$ cat src/rtl/dmem_arbiter_if.sv
// dmem_arbiter_if: request ports P and D plus the memory side
// slave = arbiter view, master = requester/memory view
interface dmem_arbiter_if #(
  parameter int IDX_W = 10
);
  logic             p_req;
  logic             p_we;
  logic [63:0]      p_addr;
  logic [63:0]      p_wdata;
  logic [63:0]      p_rdata;
  logic             p_done;
  logic             p_err;
  logic             p_stall;
  logic             d_req;
  logic             d_we;
  logic [63:0]      d_addr;
  logic [63:0]      d_wdata;
  logic [63:0]      d_rdata;
  logic             d_done;
  logic             d_err;
  logic             m_en;
  logic             m_we;
  logic [IDX_W-1:0] m_idx;
  logic [63:0]      m_wdata;
  logic [63:0]      m_rdata;
  logic             m_ack;

  modport slave (
    input  p_req, p_we, p_addr, p_wdata,
    output p_rdata, p_done, p_err, p_stall,
    input  d_req, d_we, d_addr, d_wdata,
    output d_rdata, d_done, d_err,
    output m_en, m_we, m_idx, m_wdata,
    input  m_rdata, m_ack
  );

  modport master (
    output p_req, p_we, p_addr, p_wdata,
    input  p_rdata, p_done, p_err, p_stall,
    output d_req, d_we, d_addr, d_wdata,
    input  d_rdata, d_done, d_err,
    input  m_en, m_we, m_idx, m_wdata,
    output m_rdata, m_ack
  );
endinterface

$ cat src/rtl/dmem_arbiter.sv
// dmem_arbiter: shares the 64-bit data memory between MEM stage (P) and loader (D)
// DMEM_ARB_RR_EN selects round-robin instead of fixed P priority
module dmem_arbiter #(
  parameter int DEPTH   = 1024,
  parameter int IDX_W   = 10,
  parameter int TIMEOUT = 16
) (
  input  logic          clock,
  input  logic          reset,
  dmem_arbiter_if.slave bus
);
  localparam int CW = (TIMEOUT > 1) ? $clog2(TIMEOUT) : 1;
  localparam logic [CW-1:0] TO_LAST =
    CW'((TIMEOUT > 0) ? TIMEOUT - 1 : 0);

  typedef enum logic [1:0] {
    IDLE, ISSUE, WAIT, DONE
  } state_t;

  typedef enum logic {
    OWN_P, OWN_D
  } own_t;

  state_t       state;
  own_t         owner;
  own_t         last_owner;
  logic [CW-1:0] cnt;
  logic         grant_d;
  logic         sel_we;
  logic [63:0]  sel_addr;
  logic [63:0]  sel_wdata;
  logic         bad;

`ifdef DMEM_ARB_RR_EN
  assign grant_d = bus.d_req &
    (~bus.p_req | (last_owner == OWN_P));
`else
  logic unused_last;
  assign unused_last = last_owner;
  assign grant_d = bus.d_req & ~bus.p_req;
`endif

  assign sel_we    = grant_d ? bus.d_we    : bus.p_we;
  assign sel_addr  = grant_d ? bus.d_addr  : bus.p_addr;
  assign sel_wdata = grant_d ? bus.d_wdata : bus.p_wdata;

  assign bad = (sel_addr[2:0] != 3'b000) |
    (sel_addr[63:3] >= 61'(DEPTH));

  assign bus.p_stall = bus.p_req & ~bus.p_done;

  // access sequencer: IDLE -> ISSUE -> WAIT -> DONE, all outputs registered
  always_ff @(posedge clock or negedge reset) begin
    if (!reset) begin
      state       <= IDLE;
      owner       <= OWN_P;
      last_owner  <= OWN_D;
      cnt         <= '0;
      bus.m_en    <= 1'b0;
      bus.m_we    <= 1'b0;
      bus.m_idx   <= '0;
      bus.m_wdata <= '0;
      bus.p_rdata <= '0;
      bus.p_done  <= 1'b0;
      bus.p_err   <= 1'b0;
      bus.d_rdata <= '0;
      bus.d_done  <= 1'b0;
      bus.d_err   <= 1'b0;
    end else begin
      bus.m_en   <= 1'b0;
      bus.p_done <= 1'b0;
      bus.p_err  <= 1'b0;
      bus.d_done <= 1'b0;
      bus.d_err  <= 1'b0;
      unique case (state)
        IDLE: begin
          if (bus.p_req | bus.d_req) begin
            owner       <= grant_d ? OWN_D : OWN_P;
            bus.m_we    <= sel_we;
            bus.m_idx   <= sel_addr[IDX_W+2:3];
            bus.m_wdata <= sel_wdata;
            if (bad) begin
              state      <= DONE;
              bus.p_done <= ~grant_d;
              bus.p_err  <= ~grant_d;
              bus.d_done <= grant_d;
              bus.d_err  <= grant_d;
            end else begin
              state    <= ISSUE;
              bus.m_en <= 1'b1;
            end
          end
        end
        ISSUE: begin
          cnt   <= '0;
          state <= WAIT;
        end
        WAIT: begin
          if (bus.m_ack) begin
            state      <= DONE;
            bus.p_done <= (owner == OWN_P);
            bus.d_done <= (owner == OWN_D);
            if (!bus.m_we) begin
              if (owner == OWN_D)
                bus.d_rdata <= bus.m_rdata;
              else
                bus.p_rdata <= bus.m_rdata;
            end
          end else begin
            cnt <= cnt + 1'b1;
            if (TIMEOUT != 0 && cnt == TO_LAST) begin
              state      <= DONE;
              bus.p_done <= (owner == OWN_P);
              bus.p_err  <= (owner == OWN_P);
              bus.d_done <= (owner == OWN_D);
              bus.d_err  <= (owner == OWN_D);
            end
          end
        end
        DONE: begin
          last_owner <= owner;
          state      <= IDLE;
        end
      endcase
    end
  end
endmodule
$ cat src/flat_wrapper.sv
// flat-port wrapper written by rule: the top's interface ports become plain ports
module dmem_arbiter_flat 
#(
  parameter int DEPTH   = 1024,
  parameter int IDX_W   = 10,
  parameter int TIMEOUT = 16
)
  (clock, reset, bus_p_req, bus_p_we, bus_p_addr, bus_p_wdata, bus_p_rdata, bus_p_done, bus_p_err, bus_p_stall, bus_d_req, bus_d_we, bus_d_addr, bus_d_wdata, bus_d_rdata, bus_d_done, bus_d_err, bus_m_en, bus_m_we, bus_m_idx, bus_m_wdata, bus_m_rdata, bus_m_ack);
  dmem_arbiter_if #(.IDX_W(IDX_W)) bus_i ();
  input  logic clock;
  input  logic reset;
  input wire logic [$bits(bus_i.p_req)-1:0] bus_p_req;
  input wire logic [$bits(bus_i.p_we)-1:0] bus_p_we;
  input wire logic [$bits(bus_i.p_addr)-1:0] bus_p_addr;
  input wire logic [$bits(bus_i.p_wdata)-1:0] bus_p_wdata;
  output wire logic [$bits(bus_i.p_rdata)-1:0] bus_p_rdata;
  output wire logic [$bits(bus_i.p_done)-1:0] bus_p_done;
  output wire logic [$bits(bus_i.p_err)-1:0] bus_p_err;
  output wire logic [$bits(bus_i.p_stall)-1:0] bus_p_stall;
  input wire logic [$bits(bus_i.d_req)-1:0] bus_d_req;
  input wire logic [$bits(bus_i.d_we)-1:0] bus_d_we;
  input wire logic [$bits(bus_i.d_addr)-1:0] bus_d_addr;
  input wire logic [$bits(bus_i.d_wdata)-1:0] bus_d_wdata;
  output wire logic [$bits(bus_i.d_rdata)-1:0] bus_d_rdata;
  output wire logic [$bits(bus_i.d_done)-1:0] bus_d_done;
  output wire logic [$bits(bus_i.d_err)-1:0] bus_d_err;
  output wire logic [$bits(bus_i.m_en)-1:0] bus_m_en;
  output wire logic [$bits(bus_i.m_we)-1:0] bus_m_we;
  output wire logic [$bits(bus_i.m_idx)-1:0] bus_m_idx;
  output wire logic [$bits(bus_i.m_wdata)-1:0] bus_m_wdata;
  input wire logic [$bits(bus_i.m_rdata)-1:0] bus_m_rdata;
  input wire logic [$bits(bus_i.m_ack)-1:0] bus_m_ack;
  assign bus_i.p_req = bus_p_req;
  assign bus_i.p_we = bus_p_we;
  assign bus_i.p_addr = bus_p_addr;
  assign bus_i.p_wdata = bus_p_wdata;
  assign bus_p_rdata = bus_i.p_rdata;
  assign bus_p_done = bus_i.p_done;
  assign bus_p_err = bus_i.p_err;
  assign bus_p_stall = bus_i.p_stall;
  assign bus_i.d_req = bus_d_req;
  assign bus_i.d_we = bus_d_we;
  assign bus_i.d_addr = bus_d_addr;
  assign bus_i.d_wdata = bus_d_wdata;
  assign bus_d_rdata = bus_i.d_rdata;
  assign bus_d_done = bus_i.d_done;
  assign bus_d_err = bus_i.d_err;
  assign bus_m_en = bus_i.m_en;
  assign bus_m_we = bus_i.m_we;
  assign bus_m_idx = bus_i.m_idx;
  assign bus_m_wdata = bus_i.m_wdata;
  assign bus_i.m_rdata = bus_m_rdata;
  assign bus_i.m_ack = bus_m_ack;
  dmem_arbiter #(.DEPTH(DEPTH), .IDX_W(IDX_W), .TIMEOUT(TIMEOUT)) u_core (.clock(clock), .reset(reset), .bus(bus_i));
endmodule
$ cat config.mk
export PLATFORM = asap7
export DESIGN_NAME = dmem_arbiter_flat
export DESIGN_NICKNAME = d
export VERILOG_FILES = /design/src/rtl/dmem_arbiter_if.sv /design/src/rtl/dmem_arbiter.sv /design/src/flat_wrapper.sv
export SDC_FILE = /design/constraint.sdc
export NUM_CORES = 1
export LEC_CHECK = 0
export ABC_CLOCK_PERIOD_IN_PS = 253
export BUFFER_PORTS_ARGS = -buffer_cell BUFx2_ASAP7_75t_R
export CAP_MARGIN = 5
export CORE_MARGIN = 1.5
export CORE_UTILIZATION = 50
export CORNER = BC
export DETAILED_ROUTE_END_ITERATION = 10
export PLACE_DENSITY = 0.92
export SLEW_MARGIN = 0
export SYNTH_ARGS = -nofsm -noshare
export SYNTH_HDL_FRONTEND = slang
export SYNTH_SLANG_ARGS = --single-unit
$ cat constraint.sdc
# times in ps, capacitances in fF
create_clock -name clock -period 253 [get_ports clock]
set_input_delay 12.65 -clock clock [delete_from_list [all_inputs] [get_ports clock]]
set_output_delay 12.65 -clock clock [all_outputs]
set_load 1 [all_outputs]
$ cat asap7_excerpts/config.mk
# Excerpt of asap7/config.mk
# The design's config.mk overrides what is set with ?=.
export DONT_USE_CELLS          = *x1p*_ASAP7* *xp*_ASAP7*
export DONT_USE_CELLS          += SDF* ICG*
export MIN_ROUTING_LAYER       ?= M2
export MIN_CLK_ROUTING_LAYER   ?= M4
export MAX_ROUTING_LAYER       ?= M7
$ cat asap7_excerpts/tech.lef
# Excerpt of asap7/lef/asap7_tech_1x_201209.lef
LAYER M2
  TYPE ROUTING ;
  DIRECTION HORIZONTAL ;
  WIDTH 0.018 ;
  PITCH 0.045 0.036 ;
END M2
LAYER M3
  TYPE ROUTING ;
  DIRECTION VERTICAL ;
  PITCH 0.036 ;
  WIDTH 0.018 ;
END M3
LAYER M4
  TYPE ROUTING ;
  DIRECTION HORIZONTAL ;
  PITCH 0.048 ;
  WIDTH 0.024 ;
END M4
LAYER M5
  TYPE ROUTING ;
  DIRECTION VERTICAL ;
  PITCH 0.048 ;
  WIDTH 0.024 ;
END M5
LAYER M6
  TYPE ROUTING ;
  DIRECTION HORIZONTAL ;
  PITCH 0.064 ;
  WIDTH 0.032 ;
END M6
LAYER M7
  TYPE ROUTING ;
  DIRECTION VERTICAL ;
  PITCH 0.064 ;
  WIDTH 0.032 ;
  TYPE ROUTING ;
  DIRECTION VERTICAL ;
END M7
# Excerpt of asap7/lef/asap7sc7p5t_28_R_1x_220121a.lef
SITE asap7sc7p5t
  CLASS CORE ;
  SIZE 0.054 BY 0.270 ;
END asap7sc7p5t
$ cat asap7_excerpts/setRC.tcl
# Excerpt of asap7/setRC.tcl
# kohm/um and fF/um, for estimates until the routed wires are extracted.
set_layer_rc -layer M2 -resistance 4.62311E-02 -capacitance 1.84542E-01
set_layer_rc -layer M3 -resistance 3.63251E-02 -capacitance 1.53955E-01
set_layer_rc -layer M4 -resistance 2.03083E-02 -capacitance 1.89434E-01
set_layer_rc -layer M5 -resistance 1.93005E-02 -capacitance 1.71593E-01
set_layer_rc -layer M6 -resistance 1.18619E-02 -capacitance 1.76146E-01
set_layer_rc -layer M7 -resistance 1.25311E-02 -capacitance 1.47030E-01
set_wire_rc -signal -resistance 3.23151E-02 -capacitance 1.73323E-01
set_wire_rc -clock -resistance 5.13971E-02 -capacitance 1.44549E-01
$ cat asap7_excerpts/cells.lib
/* Excerpt of the cell library that the flow read, with its values unchanged. Cells: for some kinds
   of gate, the type with the most instances after synthesis of the first run. Some cells of the
   worst setup path after synthesis of the first run are included. Delay tables are given for some
   arcs of that path, cut to the rows and columns near its slews and loads. Where several tables fit
   an arc's edges, the slowest sets its delay; tables that set no delay on this path are left out.
   Units and nominal conditions, the same in each file, are given once. Everything else is left out.
   */
/* asap7/lib/NLDM/asap7sc7p5t_AO_RVT_FF_nldm_211120.lib.gz */
library (asap7sc7p5t_AO_RVT_FF_nldm_211120) {
  delay_model : table_lookup;
  capacitive_load_unit (1,ff);
  leakage_power_unit : "1pW";
  time_unit : "1ps";
  voltage_unit : "1V";
  nom_temperature : 0;
  nom_voltage : 0.77;
  operating_conditions (PVT_0P77V_0C) {
    process : 1;
    temperature : 0;
    voltage : 0.77;
  }
  lu_table_template (delay_template_7x7_x1) {
    variable_1 : input_net_transition;
    variable_2 : total_output_net_capacitance;
  }
  cell (AO21x1_ASAP7_75t_R) {
    area : 0.08748;
    leakage_power () {
      value : 82.0151;
    }
    pin (Y) {
      direction : output;
      function : "(A1 * A2) + (B)";
      timing () {
        related_pin : "B";
        timing_sense : positive_unate;
        timing_type : combinational;
        when : "(!A1 * A2)";
        cell_rise (delay_template_7x7_x1) {
          index_1 ("5, 10");
          index_2 ("0.72, 1.44");
          values ( \
            "10.343, 12.4777", \
            "11.8318, 13.9384" \
          );
        }
      }
    }
    pin (A1) {
      direction : input;
      capacitance : 0.620008;
      rise_capacitance : 0.620008;
      fall_capacitance : 0.611597;
    }
    pin (A2) {
      direction : input;
      capacitance : 0.634173;
      rise_capacitance : 0.634173;
      fall_capacitance : 0.634001;
    }
    pin (B) {
      direction : input;
      capacitance : 0.634463;
      rise_capacitance : 0.626818;
      fall_capacitance : 0.634463;
    }
  }
}
/* asap7/lib/NLDM/asap7sc7p5t_INVBUF_RVT_FF_nldm_220122.lib.gz */
library (asap7sc7p5t_INVBUF_RVT_FF_nldm_211120) {
  lu_table_template (delay_template_7x7_x1) {
    variable_1 : input_net_transition;
    variable_2 : total_output_net_capacitance;
  }
  cell (BUFx3_ASAP7_75t_R) {
    area : 0.08748;
    pin (Y) {
      direction : output;
      function : "A";
      timing () {
        related_pin : "A";
        timing_sense : positive_unate;
        timing_type : combinational;
        cell_rise (delay_template_7x7_x1) {
          index_1 ("40, 80");
          index_2 ("2.88, 5.76, 11.52");
          values ( \
            "21.1285, 24.0605, 29.4169", \
            "25.8579, 28.8689, 34.2457" \
          );
        }
      }
    }
    pin (A) {
      direction : input;
      capacitance : 0.693513;
      rise_capacitance : 0.693366;
      fall_capacitance : 0.693513;
    }
  }
  cell (INVx1_ASAP7_75t_R) {
    area : 0.04374;
    leakage_power () {
      value : 32.6162;
    }
    pin (Y) {
      direction : output;
      function : "!A";
    }
    pin (A) {
      direction : input;
      capacitance : 0.683716;
      rise_capacitance : 0.683678;
      fall_capacitance : 0.683716;
    }
  }
}
/* asap7/lib/NLDM/asap7sc7p5t_SIMPLE_RVT_FF_nldm_211120.lib.gz */
library (asap7sc7p5t_SIMPLE_RVT_FF_nldm_250407) {
  lu_table_template (delay_template_7x7) {
    variable_1 : input_net_transition;
    variable_2 : total_output_net_capacitance;
  }
  cell (AND2x2_ASAP7_75t_R) {
    area : 0.08748;
    pin (Y) {
      direction : output;
      function : "(A * B)";
      timing () {
        related_pin : "B";
        timing_sense : positive_unate;
        timing_type : combinational;
        cell_rise (delay_template_7x7) {
          index_1 ("10, 20");
          index_2 ("1.44, 2.88");
          values ( \
            "16.0074, 18.5079", \
            "18.674, 21.1732" \
          );
        }
      }
    }
    pin (A) {
      direction : input;
      capacitance : 0.565527;
      rise_capacitance : 0.565527;
      fall_capacitance : 0.554236;
    }
    pin (B) {
      direction : input;
      capacitance : 0.577011;
      rise_capacitance : 0.576139;
      fall_capacitance : 0.577011;
    }
  }
  cell (NOR2x1_ASAP7_75t_R) {
    area : 0.08748;
    pin (Y) {
      direction : output;
      function : "(!A * !B)";
      timing () {
        related_pin : "A";
        timing_sense : negative_unate;
        timing_type : combinational;
        cell_rise (delay_template_7x7) {
          index_1 ("20, 40, 80");
          index_2 ("5.76, 11.52");
          values ( \
            "23.694, 38.4751", \
            "28.227, 43.2802", \
            "34.8944, 52.2046" \
          );
        }
      }
    }
    pin (A) {
      direction : input;
      capacitance : 1.08944;
      rise_capacitance : 1.05275;
      fall_capacitance : 1.08944;
    }
    pin (B) {
      direction : input;
      capacitance : 1.10419;
      rise_capacitance : 1.10419;
      fall_capacitance : 1.10223;
    }
  }
  cell (OR3x1_ASAP7_75t_R) {
    area : 0.08748;
    pin (Y) {
      direction : output;
      function : "(A) + (B) + (C)";
      timing () {
        related_pin : "A";
        timing_sense : positive_unate;
        timing_type : combinational;
        cell_fall (delay_template_7x7) {
          index_1 ("10, 20, 40");
          index_2 ("2.88, 5.76");
          values ( \
            "26.045, 33.4353", \
            "28.8915, 36.2849", \
            "33.542, 41.0852" \
          );
        }
      }
    }
    pin (A) {
      direction : input;
      capacitance : 0.653695;
      rise_capacitance : 0.653695;
      fall_capacitance : 0.652467;
    }
    pin (B) {
      direction : input;
      capacitance : 0.613187;
      rise_capacitance : 0.60146;
      fall_capacitance : 0.613187;
    }
    pin (C) {
      direction : input;
      capacitance : 0.646268;
      rise_capacitance : 0.633163;
      fall_capacitance : 0.646268;
    }
  }
}
/* asap7/lib/NLDM/asap7sc7p5t_SEQ_RVT_FF_nldm_220123.lib */
library (asap7sc7p5t_SEQ_RVT_FF_nldm_220123) {
  lu_table_template (delay_template_7x7) {
    variable_1 : input_net_transition;
    variable_2 : total_output_net_capacitance;
  }
  cell (DFFASRHQNx1_ASAP7_75t_R) {
    area : 0.37908;
    leakage_power () {
      value : 190.671;
    }
    pin (QN) {
      direction : output;
      function : "IQN";
      timing () {
        related_pin : "CLK";
        timing_sense : non_unate;
        timing_type : rising_edge;
        cell_fall (delay_template_7x7) {
          index_1 ("5, 10");
          index_2 ("0.72, 1.44, 2.88, 5.76");
          values ( \
            "36.5224, 40.4407, 46.7566, 56.3899", \
            "38.0546, 41.9779, 48.2945, 57.9249" \
          );
        }
      }
    }
    pin (CLK) {
      direction : input;
      capacitance : 0.503152;
      rise_capacitance : 0.503152;
      fall_capacitance : 0.502958;
    }
    pin (D) {
      direction : input;
      capacitance : 0.623429;
      rise_capacitance : 0.623429;
      fall_capacitance : 0.620511;
    }
    pin (RESETN) {
      direction : input;
      capacitance : 0.802909;
      rise_capacitance : 0.802909;
      fall_capacitance : 0.800303;
    }
    pin (SETN) {
      direction : input;
      capacitance : 1.16446;
      rise_capacitance : 1.16211;
      fall_capacitance : 1.16446;
    }
    ff (IQN,IQNN) {
      clear : "!SETN";
      clocked_on : "CLK";
      next_state : "!D";
      preset : "!RESETN";
    }
  }
}
# == Cells and area after synthesis of the first run, for the excerpt's cell types ==
# synth_cell_usage
cell,n,total_area_um2
INVx1,293,12.816
DFFASRHQNx1,215,81.502
AO21x1,134,11.722
NOR2x1,67,5.861
AND2x2,65,5.686
BUFx3,15,1.312
OR3x1,10,0.875
other types (22),360,37.412
total,1159,157.187

# == Cell delays on the worst setup path before layout of the first run ==
# OpenSTA, ideal clock, no wires.
# synth_path_start
path_kind,reg2reg
launch_clock_arrival_ps,0.0
# synth_path_arcs
cell,pins,edge_in_out,input_transition_ps,fanout,load_fF,cell_delay_ps,out_arrival_ps
DFFASRHQNx1,CLK -> QN,rise -> fall,0.0,3,1.81,40.5,40.5
BUFx2,A -> Y,fall -> fall,21.1,10,5.97,24.7,65.2
OR3x1,A -> Y,fall -> fall,18.0,5,3.52,30.0,95.2
NOR2x1,A -> Y,fall -> rise,22.2,10,6.46,26.0,121.2
BUFx3,A -> Y,rise -> rise,41.3,10,5.91,24.4,145.6
AND2x2,B -> Y,rise -> rise,15.7,1,0.63,16.1,161.7
AO21x1,B -> Y,rise -> rise,6.2,1,0.62,10.4,172.1
# synth_capture
arrival_ps,172.1
required_time_ps,238.2
setup_slack_ps,66.1

==> impl_summary.md, run 1 <==
STA
Setup repair after global routing left no endpoint under its margin. The transition time at the pin with the least slew margin is 268 ps. The count of final max-slew check failures is 0. The number of hold violations in the final report is 0. The worst path in the final design needs a cycle of 251 ps, including I/O delays and setup. Timing would allow up to 3980 MHz. The worst clock skew is 6.97 ps. The post-route fraction of the period consumed by the critical path is between 90% and 100%. The final number of setup-violating endpoints is 0. After routing, the total negative slack on setup checks comes to 0 ps. The worst slew margin relative to its limit is between 10% and 20%.

Yosys
In this run the cell area of the synthesized design comes to 157 um2. The part of the Yosys area used for sequential elements is around 52%. Ranked by total cell area, the synthesized netlist is headed by DFFASRHQNx1_ASAP7_75t_R, INVx1_ASAP7_75t_R, AO21x1_ASAP7_75t_R, OA211x2_ASAP7_75t_R, AOI21x1_ASAP7_75t_R. The count of cell types in the netlist is 29. Synthesis handed over a netlist of 1159 instances. The synthesized area per cell is approximately 0.14 um2. Of the post-synthesis cell area, the dominant cell type holds around half. The post-synthesis cell type with the largest combined area is DFFASRHQNx1_ASAP7_75t_R.

Counting flops with an async set or reset pin after synthesis yields a share of 100%. The synthesized design contains 215 register bits. For this run, the leading register cell type out of synthesis is DFFASRHQNx1_ASAP7_75t_R.

The number of warning messages in the yosys log is 1.

Clock tree
Post-CTS repair changed the size of 0 cells. The cell at the root of the clock tree is BUFx4_ASAP7_75t_R. The later pin in the worst-skew pair is clocked with a latency of 75 ps. The buffer levels on the longest clock path is 3. The clock drives 215 sinks. TritonCTS built the clock tree. CTS built an H-tree with a depth of 1. Counting the buffers created by CTS gives 25. Clock-pin slew was measured on the worst setup and hold paths at 16 ps.

Placement
The placed wire-length estimate is 3.90 mm. The congestion estimate from routability-driven global placement came to ~0.67. Once placement finished, the instance area stood at between 200 and 250 um2. During placement, the flow inserted port buffers numbering 535.

Die
From bottom edge to top edge, the die measures approximately 21 um. The die covers 430 um2. The area of the core is between 300 and 400 um2. The number of top-level design ports is 536. For this configuration, the core starts out at a cell density of 50.6%. The die width is around 21 um. In this run the core area contains 65 standard-cell rows.

Critical path
The data arrival at the endpoint of the critical path is 311 ps. The number of cells traversed by the worst register-to-register path is 7. The worst register-to-register path has a setup slack of roughly 1.5 ps. The most critical setup path has its startpoint at u_core.state[0]. The startpoint class of the critical path is a register. In this run the critical register-to-register path is captured at u_core.bus.m_wdata[50]. The critical path class is reg2reg. STA classifies the critical path endpoint as a register. The critical path required time is 312 ps. The reg-to-reg startpoint is u_core.state[0].

The peak fanout along the critical path is 18.

GRT
The largest net degree at the start of global routing is 65. The number of global-route vias before repair is around 16000. The first global-routing pass estimated 9.59 mm of wire.

The total overflow left after global routing is 0. Across every metal layer, demand over resource in global routing totals 17.9%.

Finish
The fraction of layout instances using a drive strength above 1 is 57.3%. The repair_antennas step left the layout with diodes totalling 0. In the layout the commonest cells are BUFx2_ASAP7_75t_R, INVx1_ASAP7_75t_R, DFFASRHQNx1_ASAP7_75t_R, TIEHIx1_ASAP7_75t_R, AO21x1_ASAP7_75t_R. The commonest non-fill, non-tap cell in the layout is BUFx2_ASAP7_75t_R.

After the last flow step, the layout net total stands at 3000. From synthesis to final layout, the design area changed by 72.3%. After routing the design area is 271 um2.

Pwr
The sequential share of power is between 30% and 40%. Across the VDD grid, the largest voltage drop is 8.27 mV. In this run, the combinational gates consume 50.4% of the power. Internal power comes to just under 0.005 W.

In this run the power density over the cells is 29200 nW/um2. In this run the power spent charging and discharging nets is 0.00294 W. Of the total power, the clock network draws 14.5%. In this run the static leakage power is 139 nW. Of the total power, the share spent switching nets is 37.2%.

Flow run
Across the run, the number of max-cap violations was 0.

Drt
The ratio of routed vias to standard cells is 7.32. The detail route stage leaves a number of antenna-violating nets equal to 0. The count of routing violations after the opening detailed-route iteration is 600. Before antenna repair, the detailed router went through 4 iterations. Dividing the detail-routed wire length by the instance count gives 3.06 um.

The detailed router placed about 21000 vias in this run. For this run, design rule violations remaining after detail routing come to 0. For this block, the routed nets add up to 8.63 mm of wire.

Outcome
The flow ran to the end, and the final reports show no timing, DRC or antenna violations.

Min path
The worst hold path passes through 7 cells. The worst hold path belongs to the class in2reg. The worst hold path terminates at u_core.bus.m_wdata[60]. The origin of the worst min-delay path is bus_p_wdata[60].
## flip-flops by register name, summed over array words and instances (netlist names), 2 cells and up
signal	flops
u_core.state	2
u_core.bus.p_rdata	64
u_core.cnt	4
u_core.bus.d_rdata	64
u_core.bus.m_wdata	64
u_core.bus.m_idx	10
## repair_timing
item / CTS / global route
setup endpoints to repair: 0 / 1
hold buffers: 410 / 360
setup buffers: 0 / 1
endpoints found under the hold margin: 275 / 155
## kinds of logic (layout without fill, tap and decap cells)
kind of cell           after synthesis  count (layout)  synth area share, %
flip-flops                         215             215                 51.9
AND/OR/NAND/NOR                    275             275                 15.8
buffers and inverters              360            1676                 11.5
other                                1             215               0.0278
AO/OA/AOI/OAI                      308             308                 20.8
## per-layer routing
| layer | vias up | share of wire, % | track usage (%) | wire length [um] |
|---|---|---|---|---|
| M7 | - | 0.31 | 0 | 27 |
| M6 | 8 | 0.19 | 0 | 16 |
| M5 | 26 | 10 | 8.39 | 899 |
| M4 | 822 | 21 | 9.32 | 1810 |
| M3 | 3467 | 46 | 37.9 | 4000 |
| M2 | 9868 | 22 | 32.1 | 1870 |
| M1 | 6447 | - | - | - |
## power groups by stage
stage                     Combinational (W)  Clock [W]  Sequential [W]
after floorplan                     0.00172          0         0.00261
after global placement              0.00272          0         0.00268
after detailed placement            0.00277          0         0.00269
after CTS                           0.00328    0.00111         0.00267
after global routing                0.00405    0.00116         0.00279
final                               0.00399    0.00115         0.00278
## Yosys cell counts (4+ instances only)
cell	n
OR3x1_ASAP7_75t_R	10
OR5x1_ASAP7_75t_R	10
NOR2x1_ASAP7_75t_R	67
OA31x2_ASAP7_75t_R	5
AOI21x1_ASAP7_75t_R	75
OA21x2_ASAP7_75t_R	4
BUFx2_ASAP7_75t_R	46
DFFASRHQNx1_ASAP7_75t_R	215
OR4x1_ASAP7_75t_R	25
BUFx4f_ASAP7_75t_R	5
OA211x2_ASAP7_75t_R	76
AND3x1_ASAP7_75t_R	4
AO32x1_ASAP7_75t_R	6
AO21x1_ASAP7_75t_R	134
BUFx3_ASAP7_75t_R	15
NAND2x1_ASAP7_75t_R	88
AND2x2_ASAP7_75t_R	65
INVx1_ASAP7_75t_R	293
## layout make-up
type / instances / area (um2)
sequential: 215 / 81.5
timing repair buffer: 1339 / 99.1
multi-input combinational: 583 / 57.6
clock inverter: 4 / 0.292
tie: 215 / 9.40
inverter: 294 / 12.9
clock buffer: 39 / 6.24
tap: 130 / 3.79
fill: 742 / 40.0
## how the worst max path moves through the flow
| stage | to |
|---|---|
| finish | u_core.bus.m_wdata[50] |
| global route | u_core.bus.m_wdata[50] |
| CTS | u_core.bus.m_wdata[60] |
| detailed placement | u_core.bus.d_rdata[15] |
| global placement | u_core.bus.p_rdata[16] |
| floorplan | u_core.bus.d_rdata[55] |
## per-stage QoR
| stage | worst slack (ps) | hold WS (ps) | utilization, % | power (W) | instances |
|---|---|---|---|---|---|
| 2_1_floorplan | 66.1 | -4.25 | - | 0.00433 | 1373 |
| 3_3_place_gp | 41.6 | 28.6 | 66.9 | 0.00540 | 2005 |
| 3_5_place_dp | 37.4 | 28.7 | 66.9 | 0.00546 | 2005 |
| 4_1_cts | 14.1 | -35.7 | 78.7 | 0.00706 | 2458 |
| 5_1_grt | 1.93 | 0.418 | 87.1 | 0.00800 | 2819 |
| 6_report | 1.52 | 1.46 | 87.1 | 0.00792 | 2819 |
## worst max-delay path, stage by stage, from the launching register on
cell	delay [ps]
DFFASRHQNx1_ASAP7_75t_R	64
AND2x2_ASAP7_75t_R	31
OA21x2_ASAP7_75t_R	29
BUFx3_ASAP7_75t_R	30
OA211x2_ASAP7_75t_R	34
BUFx2_ASAP7_75t_R	16
AOI21x1_ASAP7_75t_R	9
BUFx2_ASAP7_75t_R	15
Power figures use the tool's default switching activity.
==> inputs of run 2 (changes only) <==
CORE_UTILIZATION = 45   (was 50)
PLACE_DENSITY = 0.85   (was 0.92)
==> impl_summary.md, run 2 (synthesis results as in run 1) <==
Outcome
The run finished with clean final reports.

Drt
Once detail routing completed, the nets flagged for antenna violations numbered 0. The total number of vias is 19700. The number of design rule violations left after detail routing is 0.

The detailed router finished its first iteration with 542 violations. The M3 layer wire length in the routed design is 3.75 mm. Detailed routing placed a total of 1.49 mm of wire on M4. The detailed-route wire length is 7.78 mm. The routed length on M2 is 1.88 mm. The average detailed-routed wire length per instance is 2.75 um. The first-pass iteration count of the detailed router is 4. After detailed routing, the number of vias per cell comes to around 7.

STA
Clock skew on the completed layout was measured at 5.76 ps. For the pin with the worst max-slew slack, the measured transition is between 150 and 200 ps. The final total negative setup slack is 0 ps. Measured against its own limit, the worst slew margin works out to about two fifths. The setup slack of the critical path after layout is 6.24 ps. The number of hold violations in the final report was 0. Subtracting the final worst setup slack from the clock period gives 247 ps.

The final number of setup-violating endpoints is 0. Based on the critical path, the design can be clocked at up to 4050 MHz. The final critical path takes up between 90% and 100% of the cycle.

Setup repair after global routing left no endpoint under its margin. The worst-case hold slack is 2.74 ps. The count of final max-slew check failures was 0.

Finish
Counting the fill cells in the layout gives about 1000. The library cell used most frequently in the layout, excluding fill and tap cells, is BUFx2_ASAP7_75t_R. The signed area change from the synthesized netlist to the final layout is 72.6%. The number of inserted diodes is 0. In the layout the commonest cells are BUFx2_ASAP7_75t_R, INVx1_ASAP7_75t_R, DFFASRHQNx1_ASAP7_75t_R, TIEHIx1_ASAP7_75t_R, AO21x1_ASAP7_75t_R. The largest registers in the layout are u_core.bus.d_rdata (64), u_core.bus.m_wdata (64), u_core.bus.p_rdata (64). The fraction of layout instances using a drive strength above 1 is between 50 and 60%. For this run, the post-layout net count is 2999.

GRT
The first-pass GRT wire length is 9.04 mm. The largest net degree at the start of global routing is 65. The total overflow left after global routing is 0. The number of global-route vias before repair is 15700. The combined global-route utilization of all metal layers is 15.0%.

Pwr
Overall power consumption after layout is estimated at 0.00781 W. The worst-case IR drop observed on VDD is about 9 mV. Summed over all cells, the static leakage comes to about 140 nW. Dividing total power by cell area gives a power density of 28800 nW/um2.

Placement
At the end of routability-driven placement, the weighted congestion stood at 0.660. At the placement stage, the worst setup path has a slack of 37.7 ps. After legalization and detailed placement, the total HPWL measured 3.81 mm.

The count of buffers added on input and output ports is 535.

Min path
The path class of the tightest hold or removal check is in2reg.

Clock tree
The post-cts sizing count is 0. Clock-pin slew was measured on the worst setup and hold paths at 12 ps. The number of clock buffers inserted by TritonCTS is 25.

CTS built an H-tree with a depth of 1. The insertion delay of the later-clocked pin in the worst-skew pair is 73 ps. No sink is reached through more buffers than the 3 on the longest clock path.

The tree built by TritonCTS fans out to 215 sinks. TritonCTS built the clock tree. CTS placed an instance of BUFx4_ASAP7_75t_R at the clock tree root.

Die
The die covers 470 um2. The floorplan has just under 70 rows. The die width is 21.7 um. The die is 21.7 um tall. The number of top-level design ports is 536. The core region is 342 um2.

For this configuration, the core starts out at a cell density of 46.0%.

Critical path
The critical path required time is 313 ps. The peak fanout along the critical path is between 50 and 60. The worst setup path is launched from a register. The data arrival at the endpoint of the critical path is 307 ps. The setup path with the least slack is of type reg2reg. STA classifies the critical path endpoint as a register.

Flow run
The number of max-capacitance violations reported is 0.
[run 2: cell count changes in the layout (fill, tap and decap cells not counted), sizes merged]
cell / change
INV: -1
BUF: +2
[run 2: metal layers]
metal / vias to the layer above / global-route usage, % / share of wire (%)
M7: - / 0 / 0
M6: 0 / 0 / 0.039
M5: 8 / 5.41 / 8.4
M4: 560 / 7.91 / 19
M3: 2829 / 31.9 / 48
M2: 9870 / 28.5 / 24
M1: 6447 / - / -
[run 2: power by group]
part	internal [W]	switching, W
clock	0.000670	0.000493
sequential	0.00223	0.000516
combinational	0.00210	0.00180
total	0.00500	0.00281
[run 2: area by class of cell]
| cell class | count | area, um2 | area share [%] |
|---|---|---|---|
| clock inverter | 3 | 0.219 | 0.0806 |
| multi-input combinational | 583 | 57.6 | 21.2 |
| timing repair buffer | 1338 | 99.1 | 36.5 |
| inverter | 294 | 12.9 | 4.75 |
| sequential | 215 | 81.5 | 30.0 |
| tie | 215 | 9.40 | 3.47 |
| clock buffer | 42 | 6.60 | 2.43 |
| tap | 136 | 3.97 | 1.46 |
[run 2: worst max-delay path, cell delays in order (launching register included)]
cell,delay (ps)
DFFASRHQNx1_ASAP7_75t_R,40
BUFx3_ASAP7_75t_R,19
AND2x2_ASAP7_75t_R,22
INVx1_ASAP7_75t_R,14
AO21x2_ASAP7_75t_R,23
BUFx6f_ASAP7_75t_R,22
AOI21x1_ASAP7_75t_R,25
BUFx2_ASAP7_75t_R,18
[run 2: path summary, 6_finish.rpt]
check | slack [ps] | endpoint | cells past startpoint | start
max | 6 | u_core.bus.m_wdata[49] | 7 | u_core.state[1]
min | 3 | u_core.owner | 6 | bus_p_req
max reg2reg | 6 | u_core.bus.m_wdata[49] | 7 | u_core.state[1]
min reg2reg | 48 | u_core.bus.d_rdata[60] | 2 | u_core.bus.d_rdata[60]
max in group asynchronous | 166 | u_core.cnt[2] | 6 | reset
min in group asynchronous | 7 | u_core.bus.m_wdata[43] | 6 | reset
[run 2: per-stage QoR]
stage               instance area (um2)  utilization (%)  cells
global route                        271             79.3   2826
CTS                                 244             71.5   2459
detailed placement                  208             60.7   2002
floorplan                           167                -   1373
global placement                    208             60.7   2002
finish                              271             79.3   2826
[run 2: timing repair]
| action | 4_1_cts | 5_1_grt |
|---|---|---|
| endpoints found under the setup margin | 0 | 15 |
| hold buffers | 412 | 364 |
| hold endpoints to repair | 262 | 170 |
| setup buffers | 0 | 3 |
==> inputs of run 3 (changes only) <==
CORE_ASPECT_RATIO = 1.75   (was not set)
==> impl_summary.md, run 3 (synthesis results as in run 1) <==
Die
For this configuration, the core starts out at a cell density of approximately 45%. The initialized floorplan defines 91 standard-cell rows. The die is 17.1 um wide.

In this run the vertical extent of the chip is 27.7 um. The overall die area is 475 um2. The region available for standard cell placement spans between 300 and 400 um2. The number of top-level design ports is 536.

Finish
Fill cells in the final layout number 1128. Summing all multi-input logic gate instances after layout gives 57.6 um2. The largest registers in the layout are u_core.bus.d_rdata (64), u_core.bus.m_wdata (64), u_core.bus.p_rdata (64). Summing all flip-flop and latch instances after layout gives between 80 and 90 um2.

The count of cells in the finished layout, fillers not included, comes to 2693. Leaving out fill and tap cells, the most frequent cells in the layout are BUFx2_ASAP7_75t_R, INVx1_ASAP7_75t_R, DFFASRHQNx1_ASAP7_75t_R, TIEHIx1_ASAP7_75t_R, AO21x1_ASAP7_75t_R. The commonest non-fill, non-tap cell in the layout is BUFx2_ASAP7_75t_R. The signed area change from the synthesized netlist to the final layout is 65.1%. The post-route core utilization is 74.9%. The repair_antennas step left the layout with diodes totalling 0. The post-route netlist has 54.3% of its cells at a drive strength greater than 1. At the end of the flow, the number of nets in the layout was 2832.

Drt
The remaining antenna violation count after routing is 0. The count of routing violations after the opening detailed-route iteration is between 400 and 500. The total number of vias is 17700. Before antenna repair, the detailed router went through 4 iterations. Dividing the detail-routed via count by the number of cells gives around 6.6. Dividing the detail-routed wire length by the instance count gives 2.48 um. The detailed-route wire length is 6.69 mm. The number of design rule violations left after detail routing is 0.

Critical path
The data arrival at the endpoint of the critical path is 315 ps. In this run the worst path has a maximum fanout of 52. The critical path required time is around 300 ps. The number of buffer and inverter stages on the critical path is 3. On the critical path, the stage with the largest delay is an instance of DFFASRHQNx1_ASAP7_75t_R.

The delay of the slowest critical-path stage is 59 ps. The worst setup path is of the reg2reg kind. The dominant cell type by count on the critical path is BUFx2_ASAP7_75t_R. The kind of end point of the critical path is a register. The startpoint class of the critical path is a register. The critical path goes through AND2x2 > OA21x2 > BUFx6f > OA211x2 > BUFx2 > AOI21x1 > BUFx2. The category of cells accounting for the largest share of critical-path delay is compound AO/OA/AOI/OAI gates.

STA
The final number of setup-violating endpoints is 29. For this run, the top clock speed supported by timing is 3730 MHz. The number of hold violations in the final report is 5. The count of final max-slew check failures was 0. The setup slack of the critical path after layout is -14.9 ps.

In this run the tightest slew margin relative to its limit is 51.0%. Hold timing on the final database bottoms out at a slack of -0.738 ps. The post-route minimum period is 268 ps. On the final layout, the worst clock skew is between 5 and 6 ps. At the pin with the least slew margin, the transition time is 157 ps. Of the available clock period, the critical path in the final layout requires 106%.

Placement
The placed wire-length estimate is 3.74 mm. The cell count after placement is between 2000 and 2500. Buffers placed on the I/O ports in this run total 535. Routability-driven placement finished with a final weighted congestion of about 0.6.

Outcome
The flow ran to the end, but the final reports show violations. The final reports fail on negative hold slack, negative setup slack.

Min path
The worst min-delay path class is in2reg.

GRT
The number of global-route vias before repair was 15600. The combined global-route utilization of all metal layers is 14.3%. Global routing finished with a remaining overflow of 0. The first global-routing pass estimated 8.71 mm of wire. After global routing, the most crowded layer is M3. Entering global routing, the biggest net connects 65 pins. In the global route stage, M2 resource usage came out at 27.0%. The M4 capacity usage during global routing is 7.88%. Global routing used 30.3% of the available M3 tracks.

Clock tree
The number of clock buffers inserted by TritonCTS is 12. The buffer levels on the longest clock path is 3. Post-CTS repair changed the size of 0 cells. After clock tree synthesis, the clock-pin slew on the worst setup and hold paths is approximately 22 ps. The cell at the root of the clock tree is BUFx8_ASAP7_75t_R.

The number of H-tree levels is 1. The clock net sink count is 215. TritonCTS built the clock tree.

The later pin in the worst-skew pair is clocked with a latency of 62 ps.

Pwr
The worst vdd rail ir drop is 8.53 mV. In this run the power density over the cells is 28600 nW/um2. The static leakage is 131 nW.

Flow run
Across the run, the number of max-cap violations was 0.
run 3: changes by cell type in the layout (fill, tap and decap cells not counted), sizes merged:
| cell | change |
|---|---|
| CKINVDC | +2 |
| BUF | -181 |
run 3: where the power goes:
group	internal [W]	switching [W]	total, W
sequential	0.00222	0.000496	0.00272
clock	0.000459	0.000486	0.000945
combinational	0.00207	0.00170	0.00377
run 3: layout make-up:
class / count / share of cell area (%)
well taps: 182 / 2.04
clock inverters: 5 / 0.393
clock buffers: 15 / 1.53
tie cells: 215 / 3.62
flip-flops and latches: 215 / 31.4
multi-input cells: 583 / 22.2
repair buffers: 1184 / 33.8
inverters: 294 / 4.97
run 3: worst reg2reg max path: cells and delay by family, from the launching register on:
kind,cells,stage delay (ps)
and+or+nand+nor,1,31
buffers and inverters,3,50
DFF,1,59
AOI/OAI and AO/OA,3,114
run 3: per-layer routing:
layer,wire (um),vias up
M1,-,6101
M2,1770,8933
M3,3220,2326
M4,1300,336
M5,393,2
M6,0,2
M7,1,-
run 3: what timing repair did:
action                     CTS  global route
setup buffers                0             6
hold endpoints to repair   254            87
setup endpoints to repair    0            28
hold buffers               419           191
run 3: final timing paths:
check                                        from                     end  slack (ps)  depth (start not counted)
max                               u_core.state[1]  u_core.bus.m_wdata[37]         -15                          7
min                               bus_m_rdata[32]  u_core.bus.d_rdata[32]        -0.7                          5
max reg2reg                       u_core.state[1]  u_core.bus.m_wdata[37]         -15                          7
min reg2reg                u_core.bus.d_rdata[51]  u_core.bus.d_rdata[51]          49                          2
max in group asynchronous                   reset  u_core.bus.m_wdata[56]         178                          5
min in group asynchronous                   reset   u_core.bus.p_rdata[7]           8                          5
run 3: stage by stage:
step	total power [W]	hold slack, ps	cell area [um2]	worst slack [ps]	setup TNS (ps)
3_3_place_gp	0.00541	28.6	210	34.0	0
5_1_grt	0.00760	-2.41	260	-1.45	-3.93
3_5_place_dp	0.00546	28.8	210	28.4	0
6_report	0.00743	-0.738	260	-14.9	-254
4_1_cts	0.00693	-25.8	245	10.8	0
2_1_floorplan	0.00433	-4.25	167	66.1	0
